--- config.mk ---
export PLATFORM = asap7
export DESIGN_NAME = reg_file_param_flat
export DESIGN_NICKNAME = d
export VERILOG_FILES = /design/src/rtl/reg_file_param_if.sv /design/src/rtl/reg_file_param.sv /design/src/flat_wrapper.sv
export SDC_FILE = /design/constraint.sdc
export NUM_CORES = 1
export LEC_CHECK = 0
export BUFFER_PORTS_ARGS = -buffer_cell BUFx2_ASAP7_75t_R
export CAP_MARGIN = 5
export CORE_MARGIN = 3
export CORE_UTILIZATION = 40
export CORNER = BC
export CTS_CLUSTER_SIZE = 8
export DETAILED_ROUTE_END_ITERATION = 16
export PLACE_DENSITY = 0.68
export RECOVER_POWER = 25
export SLEW_MARGIN = 10
export SYNTH_ARGS = -nofsm -noshare
export SYNTH_HDL_FRONTEND = slang
export SYNTH_SLANG_ARGS = --single-unit
--- constraint.sdc ---
# times in ps, capacitances in fF
create_clock -name clk -period 336 [get_ports clk]
set_input_delay 16.8 -clock clk [delete_from_list [all_inputs] [get_ports clk]]
set_output_delay 16.8 -clock clk [all_outputs]
set_load 0.5 [all_outputs]
--- src/rtl/reg_file_param_if.sv ---
// rtl/reg_file_param_if.sv - write/read/status bundle for the parametrised register file
interface reg_file_param_if #(
  parameter int DATA_WIDTH = 8,
  parameter int ADDR_WIDTH = 2
);
  localparam int DEPTH = 2 ** ADDR_WIDTH;

  logic [DATA_WIDTH-1:0] data;
  logic                  load_enable;
  logic [ADDR_WIDTH-1:0] destination_select;
  logic [1:0]            write_mode;
  logic [ADDR_WIDTH-1:0] a_select;
  logic [ADDR_WIDTH-1:0] b_select;
  logic                  clear_dirty;
  logic [DATA_WIDTH-1:0] a_data;
  logic [DATA_WIDTH-1:0] b_data;
  logic                  carry_out;
  logic [DEPTH-1:0]      dirty;

  modport master (
    output data, load_enable, destination_select, write_mode, a_select, b_select, clear_dirty,
    input  a_data, b_data, carry_out, dirty
  );

  modport slave (
    input  data, load_enable, destination_select, write_mode, a_select, b_select, clear_dirty,
    output a_data, b_data, carry_out, dirty
  );
endinterface

--- src/rtl/reg_file_param.sv ---
// rtl/reg_file_param.sv - register file with in-place arithmetic writes, carry, bypass and dirty mask
module reg_file_param #(
  parameter int DATA_WIDTH = 8,
  parameter int ADDR_WIDTH = 2,
  parameter int ZERO_REG   = 0,
  parameter int BYPASS     = 0
) (
  input logic             clk,
  input logic             reset,
  reg_file_param_if.slave bus
);
  localparam int DEPTH = 2 ** ADDR_WIDTH;

  logic [DATA_WIDTH-1:0] regs [DEPTH];
  logic [DATA_WIDTH-1:0] cur;
  logic [DATA_WIDTH:0]   sum;
  logic [DATA_WIDTH-1:0] next_val;
  logic                  wr_suppressed;
  logic                  carry_q;
  logic [DEPTH-1:0]      dirty_q;
  logic [DEPTH-1:0]      dirty_next;
  logic [DATA_WIDTH-1:0] a_val;
  logic [DATA_WIDTH-1:0] b_val;

  // A hardwired register 0 still feeds the adder as zero so the carry stays meaningful.
  assign wr_suppressed = (ZERO_REG != 0) && (bus.destination_select == '0);

  always_comb begin
    cur = wr_suppressed ? '0 : regs[bus.destination_select];
    case (bus.write_mode)
      2'b00:   sum = {1'b0, bus.data};
      2'b01:   sum = {1'b0, cur} + {1'b0, bus.data};
      2'b10:   sum = {1'b0, cur} + {{DATA_WIDTH{1'b0}}, 1'b1};
      default: sum = '0;
    endcase
    next_val = sum[DATA_WIDTH-1:0];
  end

  always_comb begin
    dirty_next = bus.clear_dirty ? '0 : dirty_q;
    if (bus.load_enable && !wr_suppressed) begin
      dirty_next[bus.destination_select] = 1'b1;
    end
  end

  always_ff @(posedge clk) begin
    if (reset) begin
      for (int i = 0; i < DEPTH; i++) begin
        regs[i] <= '0;
      end
      carry_q <= 1'b0;
      dirty_q <= '0;
    end else begin
      if (bus.load_enable) begin
        carry_q <= sum[DATA_WIDTH];
        if (!wr_suppressed) begin
          regs[bus.destination_select] <= next_val;
        end
      end
      dirty_q <= dirty_next;
    end
  end

  always_comb begin
    a_val = regs[bus.a_select];
    if (BYPASS != 0 && bus.load_enable && !reset && bus.a_select == bus.destination_select) begin
      a_val = next_val;
    end
    if (ZERO_REG != 0 && bus.a_select == '0) begin
      a_val = '0;
    end
  end

  always_comb begin
    b_val = regs[bus.b_select];
    if (BYPASS != 0 && bus.load_enable && !reset && bus.b_select == bus.destination_select) begin
      b_val = next_val;
    end
    if (ZERO_REG != 0 && bus.b_select == '0) begin
      b_val = '0;
    end
  end

  assign bus.a_data    = a_val;
  assign bus.b_data    = b_val;
  assign bus.carry_out = carry_q;
  assign bus.dirty     = dirty_q;
endmodule

--- src/flat_wrapper.sv ---
// flat-port wrapper written by rule: the top's interface ports become plain ports
module reg_file_param_flat 
#(
  parameter int DATA_WIDTH = 8,
  parameter int ADDR_WIDTH = 2,
  parameter int ZERO_REG   = 0,
  parameter int BYPASS     = 0
)
  (clk, reset, bus_data, bus_load_enable, bus_destination_select, bus_write_mode, bus_a_select, bus_b_select, bus_clear_dirty, bus_a_data, bus_b_data, bus_carry_out, bus_dirty);
  reg_file_param_if #(.DATA_WIDTH(DATA_WIDTH), .ADDR_WIDTH(ADDR_WIDTH)) bus_i ();
  input logic clk;
  input logic reset;
  input wire logic [$bits(bus_i.data)-1:0] bus_data;
  input wire logic [$bits(bus_i.load_enable)-1:0] bus_load_enable;
  input wire logic [$bits(bus_i.destination_select)-1:0] bus_destination_select;
  input wire logic [$bits(bus_i.write_mode)-1:0] bus_write_mode;
  input wire logic [$bits(bus_i.a_select)-1:0] bus_a_select;
  input wire logic [$bits(bus_i.b_select)-1:0] bus_b_select;
  input wire logic [$bits(bus_i.clear_dirty)-1:0] bus_clear_dirty;
  output wire logic [$bits(bus_i.a_data)-1:0] bus_a_data;
  output wire logic [$bits(bus_i.b_data)-1:0] bus_b_data;
  output wire logic [$bits(bus_i.carry_out)-1:0] bus_carry_out;
  output wire logic [$bits(bus_i.dirty)-1:0] bus_dirty;
  assign bus_i.data = bus_data;
  assign bus_i.load_enable = bus_load_enable;
  assign bus_i.destination_select = bus_destination_select;
  assign bus_i.write_mode = bus_write_mode;
  assign bus_i.a_select = bus_a_select;
  assign bus_i.b_select = bus_b_select;
  assign bus_i.clear_dirty = bus_clear_dirty;
  assign bus_a_data = bus_i.a_data;
  assign bus_b_data = bus_i.b_data;
  assign bus_carry_out = bus_i.carry_out;
  assign bus_dirty = bus_i.dirty;
  reg_file_param #(.DATA_WIDTH(DATA_WIDTH), .ADDR_WIDTH(ADDR_WIDTH), .ZERO_REG(ZERO_REG), .BYPASS(BYPASS)) u_core (.clk(clk), .reset(reset), .bus(bus_i));
endmodule
After elaboration in Yosys (flattened, before gate mapping)

Memories as Yosys holds them, arrays and structs flattened.
Cells that the tools add are included.

Memories kept: 1
Input port bits: 20
Bits in writable memories: 32
Word-level logic and storage cells: 26
Output and inout bits: 21
Flip-flop bits (word level): 5

Memory list:

| memory      | words | width | read ports | clocked after Yosys merged registers in | write ports | line                 | RTL |
|---|---|---|---|---|---|---|---|
| u_core.regs | 4     | 8     | 3          | 0                                       | 4           | reg_file_param.sv:14 | `logic [DATA_WIDTH-1:0] regs [DEPTH];` |

Add/sub/neg operators: 2
Magnitude comparators: 2
Bitwise gates (word level): 1
Reduce and logical (&&, ||, !) cells: 3
Mux-type cells: 13
Equal/unequal tests: 2

Operator list:

| kind                                                                  | count |
|---|---|
| 9-bit case mux with 3 select lines                                    | 1 |
| 8-bit by 1-bit adder with 9-bit output, second input constant         | 1 |
| 8-bit by 8-bit adder with 9-bit output                                | 1 |
| 4-bit two-way mux                                                     | 2 |
| 8-bit two-way mux                                                     | 1 |
| 8-bit OR reduction                                                    | 1 |
| 1-bit two-way mux                                                     | 7 |
| 4-bit bitwise OR                                                      | 1 |
| 2-bit by 3-bit < comparator with 1-bit output, second input constant  | 1 |
| 1-bit demux with 2-bit select                                         | 1 |
| 2-bit by 1-bit equality test with 1-bit output, second input constant | 1 |
| 2-bit equality test, second input constant                            | 1 |
| 2-bit by 1-bit >= comparator with 1-bit output, second input constant | 1 |
| 2-bit zero test                                                       | 1 |
| 2-bit two-way mux                                                     | 1 |
| 1-bit logical AND                                                     | 1 |

Depth between registers and ports, before layout

Gate-level depths: netlist of the first run.

Depth in word-level cells: 6
Gate-level depth with buffers: 17

Worst setup path after synthesis of the first run

OpenSTA, ideal clock, no wires.

Kind: in2reg
Start: input port bus_destination_select[0]
End: register u_core.carry_q (netlist: u_core.bus.carry_out)
Slack: 10.2 ps
Stages on the path: 17
Data arrival time: 318.8 ps
Library setup time: 7.0 ps
Data required time: 329.0 ps
Cell sequence: BUFx6f -> BUFx12f -> BUFx12f -> NAND2x1 -> OA211x2 -> OA21x2 -> FAx1 -> INVx1 -> OR3x1 -> AO32x1 -> BUFx3 -> OA211x2 -> BUFx3 -> AO21x1 -> MAJx2 -> OA211x2 -> OA21x2

Word-level cells in the longest chain between the ends: 3

RTL lines:

| item                                                                                             | line                                       | RTL |
|---|---|---|
| start: declaration                                                                               | flat_wrapper.sv:15                         | `input wire logic [$bits(bus_i.destination_select)-1:0] bus_destination_select;` |
| memory read 4 x 8 bit *                                                                          | --                                         |  |
| 8-bit by 1-bit adder with 9-bit output or 8-bit by 8-bit adder with 9-bit output (tied branches) | reg_file_param.sv:33, reg_file_param.sv:32 |  |
| 9-bit case mux with 3 select lines *                                                             | reg_file_param.sv:30                       | `case (bus.write_mode)` |
| end signal: assignment                                                                           | reg_file_param.sv:55                       | `carry_q <= sum[DATA_WIDTH];` |
| end: declaration                                                                                 | reg_file_param.sv:19                       | `logic carry_q;` |

Every way passes the cells marked *; elsewhere a longest branch is shown, timed or not.
A chain may end at the register's enable or synchronous reset.

==> results by group, run 1 <==
Synthesis
  • Area contributors post-synth: DFFHQNx1, OA211x2, AO21x1
  • Most used DFF post-synth: DFFHQNx1
  • Cell accounting for the most synthesized area: DFFHQNx1
  • Synth cell types: 40
  • Synth warn: 1
  • Synth Cell Area: approximately 51 um2
  • Synth async-reset ratio: 0%
  • Synthesized instance count: 445
  • Synthesized Nets: 466
  • Seq/Total Area, Yosys: about a fifth
  • Avg Inst Size Synth: about 0.12 um2
  • Synth top area share: about a fifth
  • Count of state elements after synthesis: 37

Clock network
  • Total clock sinks: 37
  • Inserted Clock Buffers: 5
  • Post-CTS setup buffer count: 0
  • Worst-path clk slew: ~16 ps
  • CTS tree: done
  • CTS Root Cell: BUFx4
  • Longest Clk Path Bufs: 2
  • Later-pin clock latency in the skew report: 41 ps
  • H-tree depth: 2

Floorplan
  • Initial Utilization: between 40% and 50%
  • Rows: 41
  • Boundary Pins: ~40
  • Die width: 17.31 um
  • Die Area: ~300 um2
  • Core Area: approximately 120 um2
  • Die Ht: around 17 um

Global route
  • Largest net degree at the start of global routing: 33
  • Vias in the first global route: between 3000 and 4000
  • Total track usage: under 10%
  • GRT overflow: 0
  • First-pass GRT wire length: 1906 um

Critical path
  • Worst R2R Path Depth: 12
  • Startpoint Class: register
  • Worst path arrival time: approximately 350 ps
  • Worst reg2reg startpoint: u_core.regs[0][0]
  • CP required: about 380 ps
  • WS Path Type: register to register
  • CP endpoint kind: register
  • Worst Setup SP: u_core.regs[0][0]
  • CP max FO: 6

Layout
  • Final #Nets: a little under 500
  • # fillers: roughly 670
  • Area Overhead vs Synth: 8.147%
  • Ratio of cells with drive above 1 in the final layout: a little under two fifths
  • Antenna Cells: 0
  • Final Non-Filler Cells: around 550
  • Post-route cell area: 55.36 um2

Routing
  • Post-route DRC: 0
  • Drt total wl: 1245 um
  • DRT Pass-1 Iters: 4
  • Antenna viol nets, final: 0
  • Routed len/inst: about 2.2 um
  • Via-to-Cell Ratio: approximately 7.6
  • DRT iter0 DRCs: about 140
  • DR vias: 4212

Placement
  • DP Cell Count: 546
  • HPWL Detailed: ~1000 um
  • GP Congestion: between 0.5 and 0.6
  • IO Port Bufs: 40
  • DP Area: around 55 um2

Pwr
  • Leakage: ~36 nW
  • Power Density: 8253 nW/um2
  • Peak supply drop: approximately 4500 uV

Run
  • Max-cap violation count: 0

Timing
  • RSZ-0062 raised after global routing: false
  • Setup TNS: 0 ps
  • # setup viols final: 0
  • Final hold vios: 0
  • Relative slew slack: 68.01%
  • Max Slew Vio Count: 0
  • Tmin final: around 310 ps
  • Clk_skew: around 2.2 ps
  • Slew @ Worst Pin: a little over 100 ps
  • Fin crit share: between 90% and 100%
  • Max Fclk: 3198 MHz

Min path
  • Worst Hold Depth: 2
  • Hold path start: reset
  • Worst Hold Class: primary input to register

Outcome
  • Status: completed
## worst max-delay path, stage by stage (launching register included)
cell      delay [ps]
DFFHQNx1          43
INVx1             14
OA211x2           29
OA21x2            22
FAx1              21
INVx1             15
OR3x1             21
AO32x1            32
OA211x2           34
AO21x1            20
MAJx2             20
OA211x2           21
OA21x2            17
## cells by family (layout without fill, tap and decap cells)
family	after synthesis	after routing	share of synthesized area, %
xor gates and xnor gates	8	8	2.506
and+or+nand+nor	159	159	28.91
AOI/OAI and AO/OA	164	164	37.37
buffers and inverters	75	102	9.484
adders and majority gates	2	2	0.6551
DFF	37	37	21.08
## cell type report
type / instances / area [um2] / area share, %
clock buffer: 7 / 0.6998 / 1.264
inverter: 40 / 1.750 / 3.160
multi-input combinational: 333 / 35.55 / 64.21
sequential: 37 / 10.79 / 19.49
tap: 82 / 2.391 / 4.319
timing repair buffer: 55 / 4.184 / 7.559
## flip-flops by register name, indices dropped and copies added (netlist names)
signal,cells
u_core.regs,32
u_core.bus.dirty,4
u_core.bus.carry_out,1
## power breakdown
part	internal [W]	switching [W]	total, W
clock	0.0000467	0.0000535	0.000100
sequential	0.000176	0.00000715	0.000183
combinational	0.0000804	0.0000930	0.000173
total	0.000303	0.000154	0.000457
## stage by stage
| step | hold WS (ps) | power (W) | setup WS (ps) | util (%) |
|---|---|---|---|---|
| after CTS | 3.138 | 0.0004567 | 24.83 | 44.33 |
| final | 2.812 | 0.0004569 | 23.31 | 44.31 |
| after global routing | 2.131 | 0.0004688 | 15.25 | 44.31 |
| after global placement | 35.39 | 0.0003604 | 22.15 | 43.72 |
| after detailed placement | 35.60 | 0.0003616 | 18.89 | 43.72 |
| after floorplan | 23.37 | 0.0003366 | 10.21 | - |
## path summary, 6_finish.rpt
| check | end | slack (ps) |
|---|---|---|
| setup / recovery | u_core.bus.carry_out | 23 |
| hold / removal | u_core.bus.dirty[0] | 3 |
| setup reg to reg | u_core.bus.carry_out | 23 |
| hold reg to reg | u_core.regs[0][4] | 36 |
## synth_stat cells, drive strengths merged (3+ instances only)
cell / number
AND2: 17
AND3: 14
AND4: 3
AND5: 4
AO21: 55
AO211: 4
AO221: 4
AO32: 3
BUF: 35
DFFHQN: 37
INV: 40
NAND2: 45
NOR2: 36
OA21: 20
OA211: 41
OA31: 6
OAI21: 9
OAI22: 17
OR2: 8
OR3: 27
XNOR2: 4
XOR2: 4
## metal layers
layer  wire [um]  part of all wire [%]  global-route usage, %
M7             0                     0                      0
M6             0                     0                      0
M5            42                   3.4                  1.502
M4           134                    11                  1.188
M3           558                    45                  8.799
M2           509                    41                  11.74
## what timing repair did
item | 4_1_cts | 5_1_grt
resized for setup | 0 | 0
hold endpoints to repair | 4 | 0
hold buffers | 1 | 0
setup endpoints to repair | 0 | 0
## layout by cell type, fill, tap and decap left out, types with 2 or more instances in the layout
| cell | instances |
|---|---|
| AND2x2 | 16 |
| AND3x1 | 14 |
| AND4x1 | 3 |
| AND5x1 | 2 |
| AND5x2 | 2 |
| AO211x2 | 4 |
| AO21x1 | 54 |
| AO221x1 | 3 |
| AO32x1 | 3 |
| AOI21x1 | 2 |
| BUFx2 | 44 |
| BUFx3 | 12 |
| BUFx4 | 5 |
| DFFHQNx1 | 37 |
| INVx1 | 40 |
| NAND2x1 | 44 |
| NOR2x1 | 36 |
| NOR3x1 | 2 |
| OA211x2 | 41 |
| OA21x2 | 20 |
| OA22x2 | 2 |
| OA31x2 | 6 |
| OAI21x1 | 9 |
| OAI22x1 | 17 |
| OR2x2 | 8 |
| OR3x1 | 26 |
| OR4x1 | 2 |
| XNOR2x2 | 4 |
| XOR2x2 | 4 |
(Power assumes the default switching activity.)
==> run 2: changes to the inputs <==
CORE_MARGIN = unset   (was 3)
GPL_TIMING_DRIVEN = 0   (was unset)
==> run 2 against run 1 <==
Die area down 41%. Fmax down 3.1%. Sequential share of layout area down 0.60 points. Critical path type unchanged.
==> results by group, run 2 (synthesis results as in run 1) <==
Layout
  • Max FFs per register: 32 (unchanged)
  • Commonest non-fill, non-tap cell in the layout: BUFx2
  • Final #Nets: 516 (+4.7%)
  • # fillers: 693 (+4.1%)
  • Area Overhead vs Synth: 11.91%
  • Sequential cell area: 10.82 um2 (+0.27%)
  • Commonest non-fill, non-tap cells in the layout: BUFx2, AO21x1, NAND2x1
  • Antenna Cells: 0 (unchanged)
  • Largest reg by FF count: u_core.regs
  • Post-route cell area: 57.28 um2 (+3.5%)
  • Final Non-Filler Cells: 577 (+4.2%)
  • Fin util: 45.85% (+1.5 points)
  • Ratio of cells with drive above 1 in the final layout: 40.61% (+3.3 points)
  • Area of the multi-input gates: 35.55 um2 (unchanged)

Routing
  • DRT Pass-1 Iters: 4 (unchanged)
  • DR vias: 4168 (-1.0%)
  • DRT iter0 DRCs: 72 (-47%)
  • Antenna viol nets, final: 0 (unchanged)
  • Routed len/inst: 2.038 um (-9.3%)
  • Via-to-Cell Ratio: 7.224 (-5.0%)
  • Post-route DRC: 0 (unchanged)
  • Drt total wl: 1176 um (-5.5%)

Timing
  • Fin crit share: 96.00% (+2.9 points)
  • Tmin final: 322.6 ps (+9.882 ps)
  • Slew @ Worst Pin: 63.14 ps (-39.22 ps)
  • Clk_skew: 2.250 ps (+0.03334 ps)
  • # setup viols final: 0 (unchanged)
  • Max Slew Vio Count: 0 (unchanged)
  • RSZ-0062 raised after global routing: false
  • Final hold vios: 0 (unchanged)
  • Relative slew slack: 80.27% (+12 points)
  • Max Fclk: 3100 MHz (-3.1%)
  • WHS: 6.954 ps (+4.142 ps)
  • Setup TNS: 0 ps (unchanged)

Floorplan
  • Rows: 41 (unchanged)
  • Initial Utilization: 40.97% (unchanged)
  • Core Area: 124.9 um2 (unchanged)
  • Die width: 13.31 um (-23%)
  • Boundary Pins: 41 (unchanged)
  • Die Area: 177.2 um2 (-41%)
  • Die Ht: 13.31 um (-23%)

Critical path
  • Most Frequent Cell on Critical Path: OA211x2
  • WS Path Type: register to register
  • Top Family by Delay on Critical Path: compound AO/OA/AOI/OAI gates
  • Critical-path top delay cell: DFFHQNx2
  • Reg2reg setup slack: 13 ps (-10 ps)
  • Startpoint Class: register
  • WP depth: 13 (+1)
  • R2R Path End: u_core.bus.carry_out
  • CP endpoint kind: register
  • Worst path cell trace: NAND2x1 -> OA211x2 -> OA21x2 -> FAx1 -> INVx1 -> OR3x1 -> AO32x1 -> BUFx3 -> OA211x2 -> AO21x1 -> MAJx2 -> OA211x2 -> OA21x2
  • CP max FO: 6 (unchanged)
  • Worst path arrival time: 362 ps (+10 ps)
  • CP required: 375 ps (about the same)
  • CP Buf/Inv Count: 2 (unchanged)
  • Worst R2R Path Depth: 13 (+1)
  • Worst reg2reg startpoint: u_core.regs[1][0]
  • Max incr delay on CP: 48 ps (+5 ps)

Min path
  • Hold path start: bus_clear_dirty
  • Worst Hold Class: primary input to register
  • Hold Path End: u_core.bus.dirty[0]
  • Worst Hold Depth: 4 (+2)

Global route
  • Vias in the first global route: 3842 (+3.9%)
  • GRT overflow: 0 (unchanged)
  • Largest net degree at the start of global routing: 11 (-67%)
  • Total track usage: 7.933% (+3.2 points)
  • First-pass GRT wire length: 1867 um (-2.0%)

Clock network
  • Later-pin clock latency in the skew report: 42 ps (about the same)
  • Inserted Clock Buffers: 5 (unchanged)
  • CTS tree: done
  • H-tree depth: 2 (unchanged)
  • Worst-path clk slew: 16 ps (about the same)
  • Total clock sinks: 37 (unchanged)
  • CTS Root Cell: BUFx4
  • Longest Clk Path Bufs: 2 (unchanged)

Run
  • Max-cap violation count: 0 (unchanged)

Placement
  • DP Cell Count: 561 (+2.7%)
  • GP Congestion: 0.5445 (-1.7%)
  • HPWL Detailed: 943.5 um (-5.8%)
  • IO Port Bufs: 34 (-15%)
  • DP Area: 56.06 um2 (+2.6%)

Pwr
  • Leakage: 37.76 nW (+4.9%)
  • Power Density: 8081 nW/um2 (-2.1%)
  • Peak supply drop: 4802 uV (+5.9%)

Outcome
  • Status: completed
run 2: changes by cell type in the layout (fill, tap and decap cells not counted), sizes merged:
cell	previous run	this run
BUF	62	85
run 2: area by class of cell:
type | instances | area share, %
plain buffers | 34 | 4.785
clock buffers | 7 | 1.222
inverters | 40 | 3.054
multi-input cells | 333 | 62.05
flip-flops and latches | 37 | 18.89
well taps | 82 | 4.174
repair buffers | 44 | 5.828
run 2: worst max-delay path by stage:
stage	start	slack, ps	end
after floorplan	bus_destination_select[0]	10	u_core.bus.carry_out
final	u_core.regs[1][0]	13	u_core.bus.carry_out
after global placement	bus_destination_select[1]	-14	u_core.bus.carry_out
after detailed placement	bus_destination_select[1]	-16	u_core.bus.carry_out
after global routing	u_core.regs[1][0]	3	u_core.bus.carry_out
after CTS	u_core.regs[1][0]	1	u_core.bus.carry_out
run 2: through the flow:
step	total power, W	setup slack [ps]
floorplan	0.0003366	10.21
global placement	0.0003644	-14.41
detailed placement	0.0003661	-16.05
CTS	0.0004617	0.9689
global route	0.0004757	2.721
finish	0.0004629	13.43
run 2: tightest hold or removal path, cell delays in order:
cell and delay, ps:
BUFx2 10, BUFx2 14, OA22x2 13, NOR2x1 6
run 2: layer usage:
| layer | global-route usage (%) | wire length, um | share of wire (%) | vias to the layer above |
|---|---|---|---|---|
| M6 | 0 | 0 | 0 | 0 |
| M4 | 1.186 | 82 | 7.0 | 17 |
| M2 | 19.59 | 501 | 43 | 2245 |
| M5 | 1.716 | 24 | 2.0 | 0 |
| M1 | - | - | - | 1673 |
| M7 | 0 | 0 | 0 | - |
| M3 | 15.99 | 568 | 48 | 233 |
run 2: report_power, final:
group / switching, W / leakage [nW] / internal (W)
Sequential: 0.00000740 / 6.16 / 0.000176
Combinational: 0.0000938 / 31.1 / 0.0000851
Clock: 0.0000537 / 0.511 / 0.0000467
run 2: repair_timing:
action                                  in CTS  in global routing
setup buffers                                0                  9
resized for setup                            0                  2
hold buffers                                 1                  0
hold endpoints to repair                     4                  0
endpoints found under the setup margin       0                  5
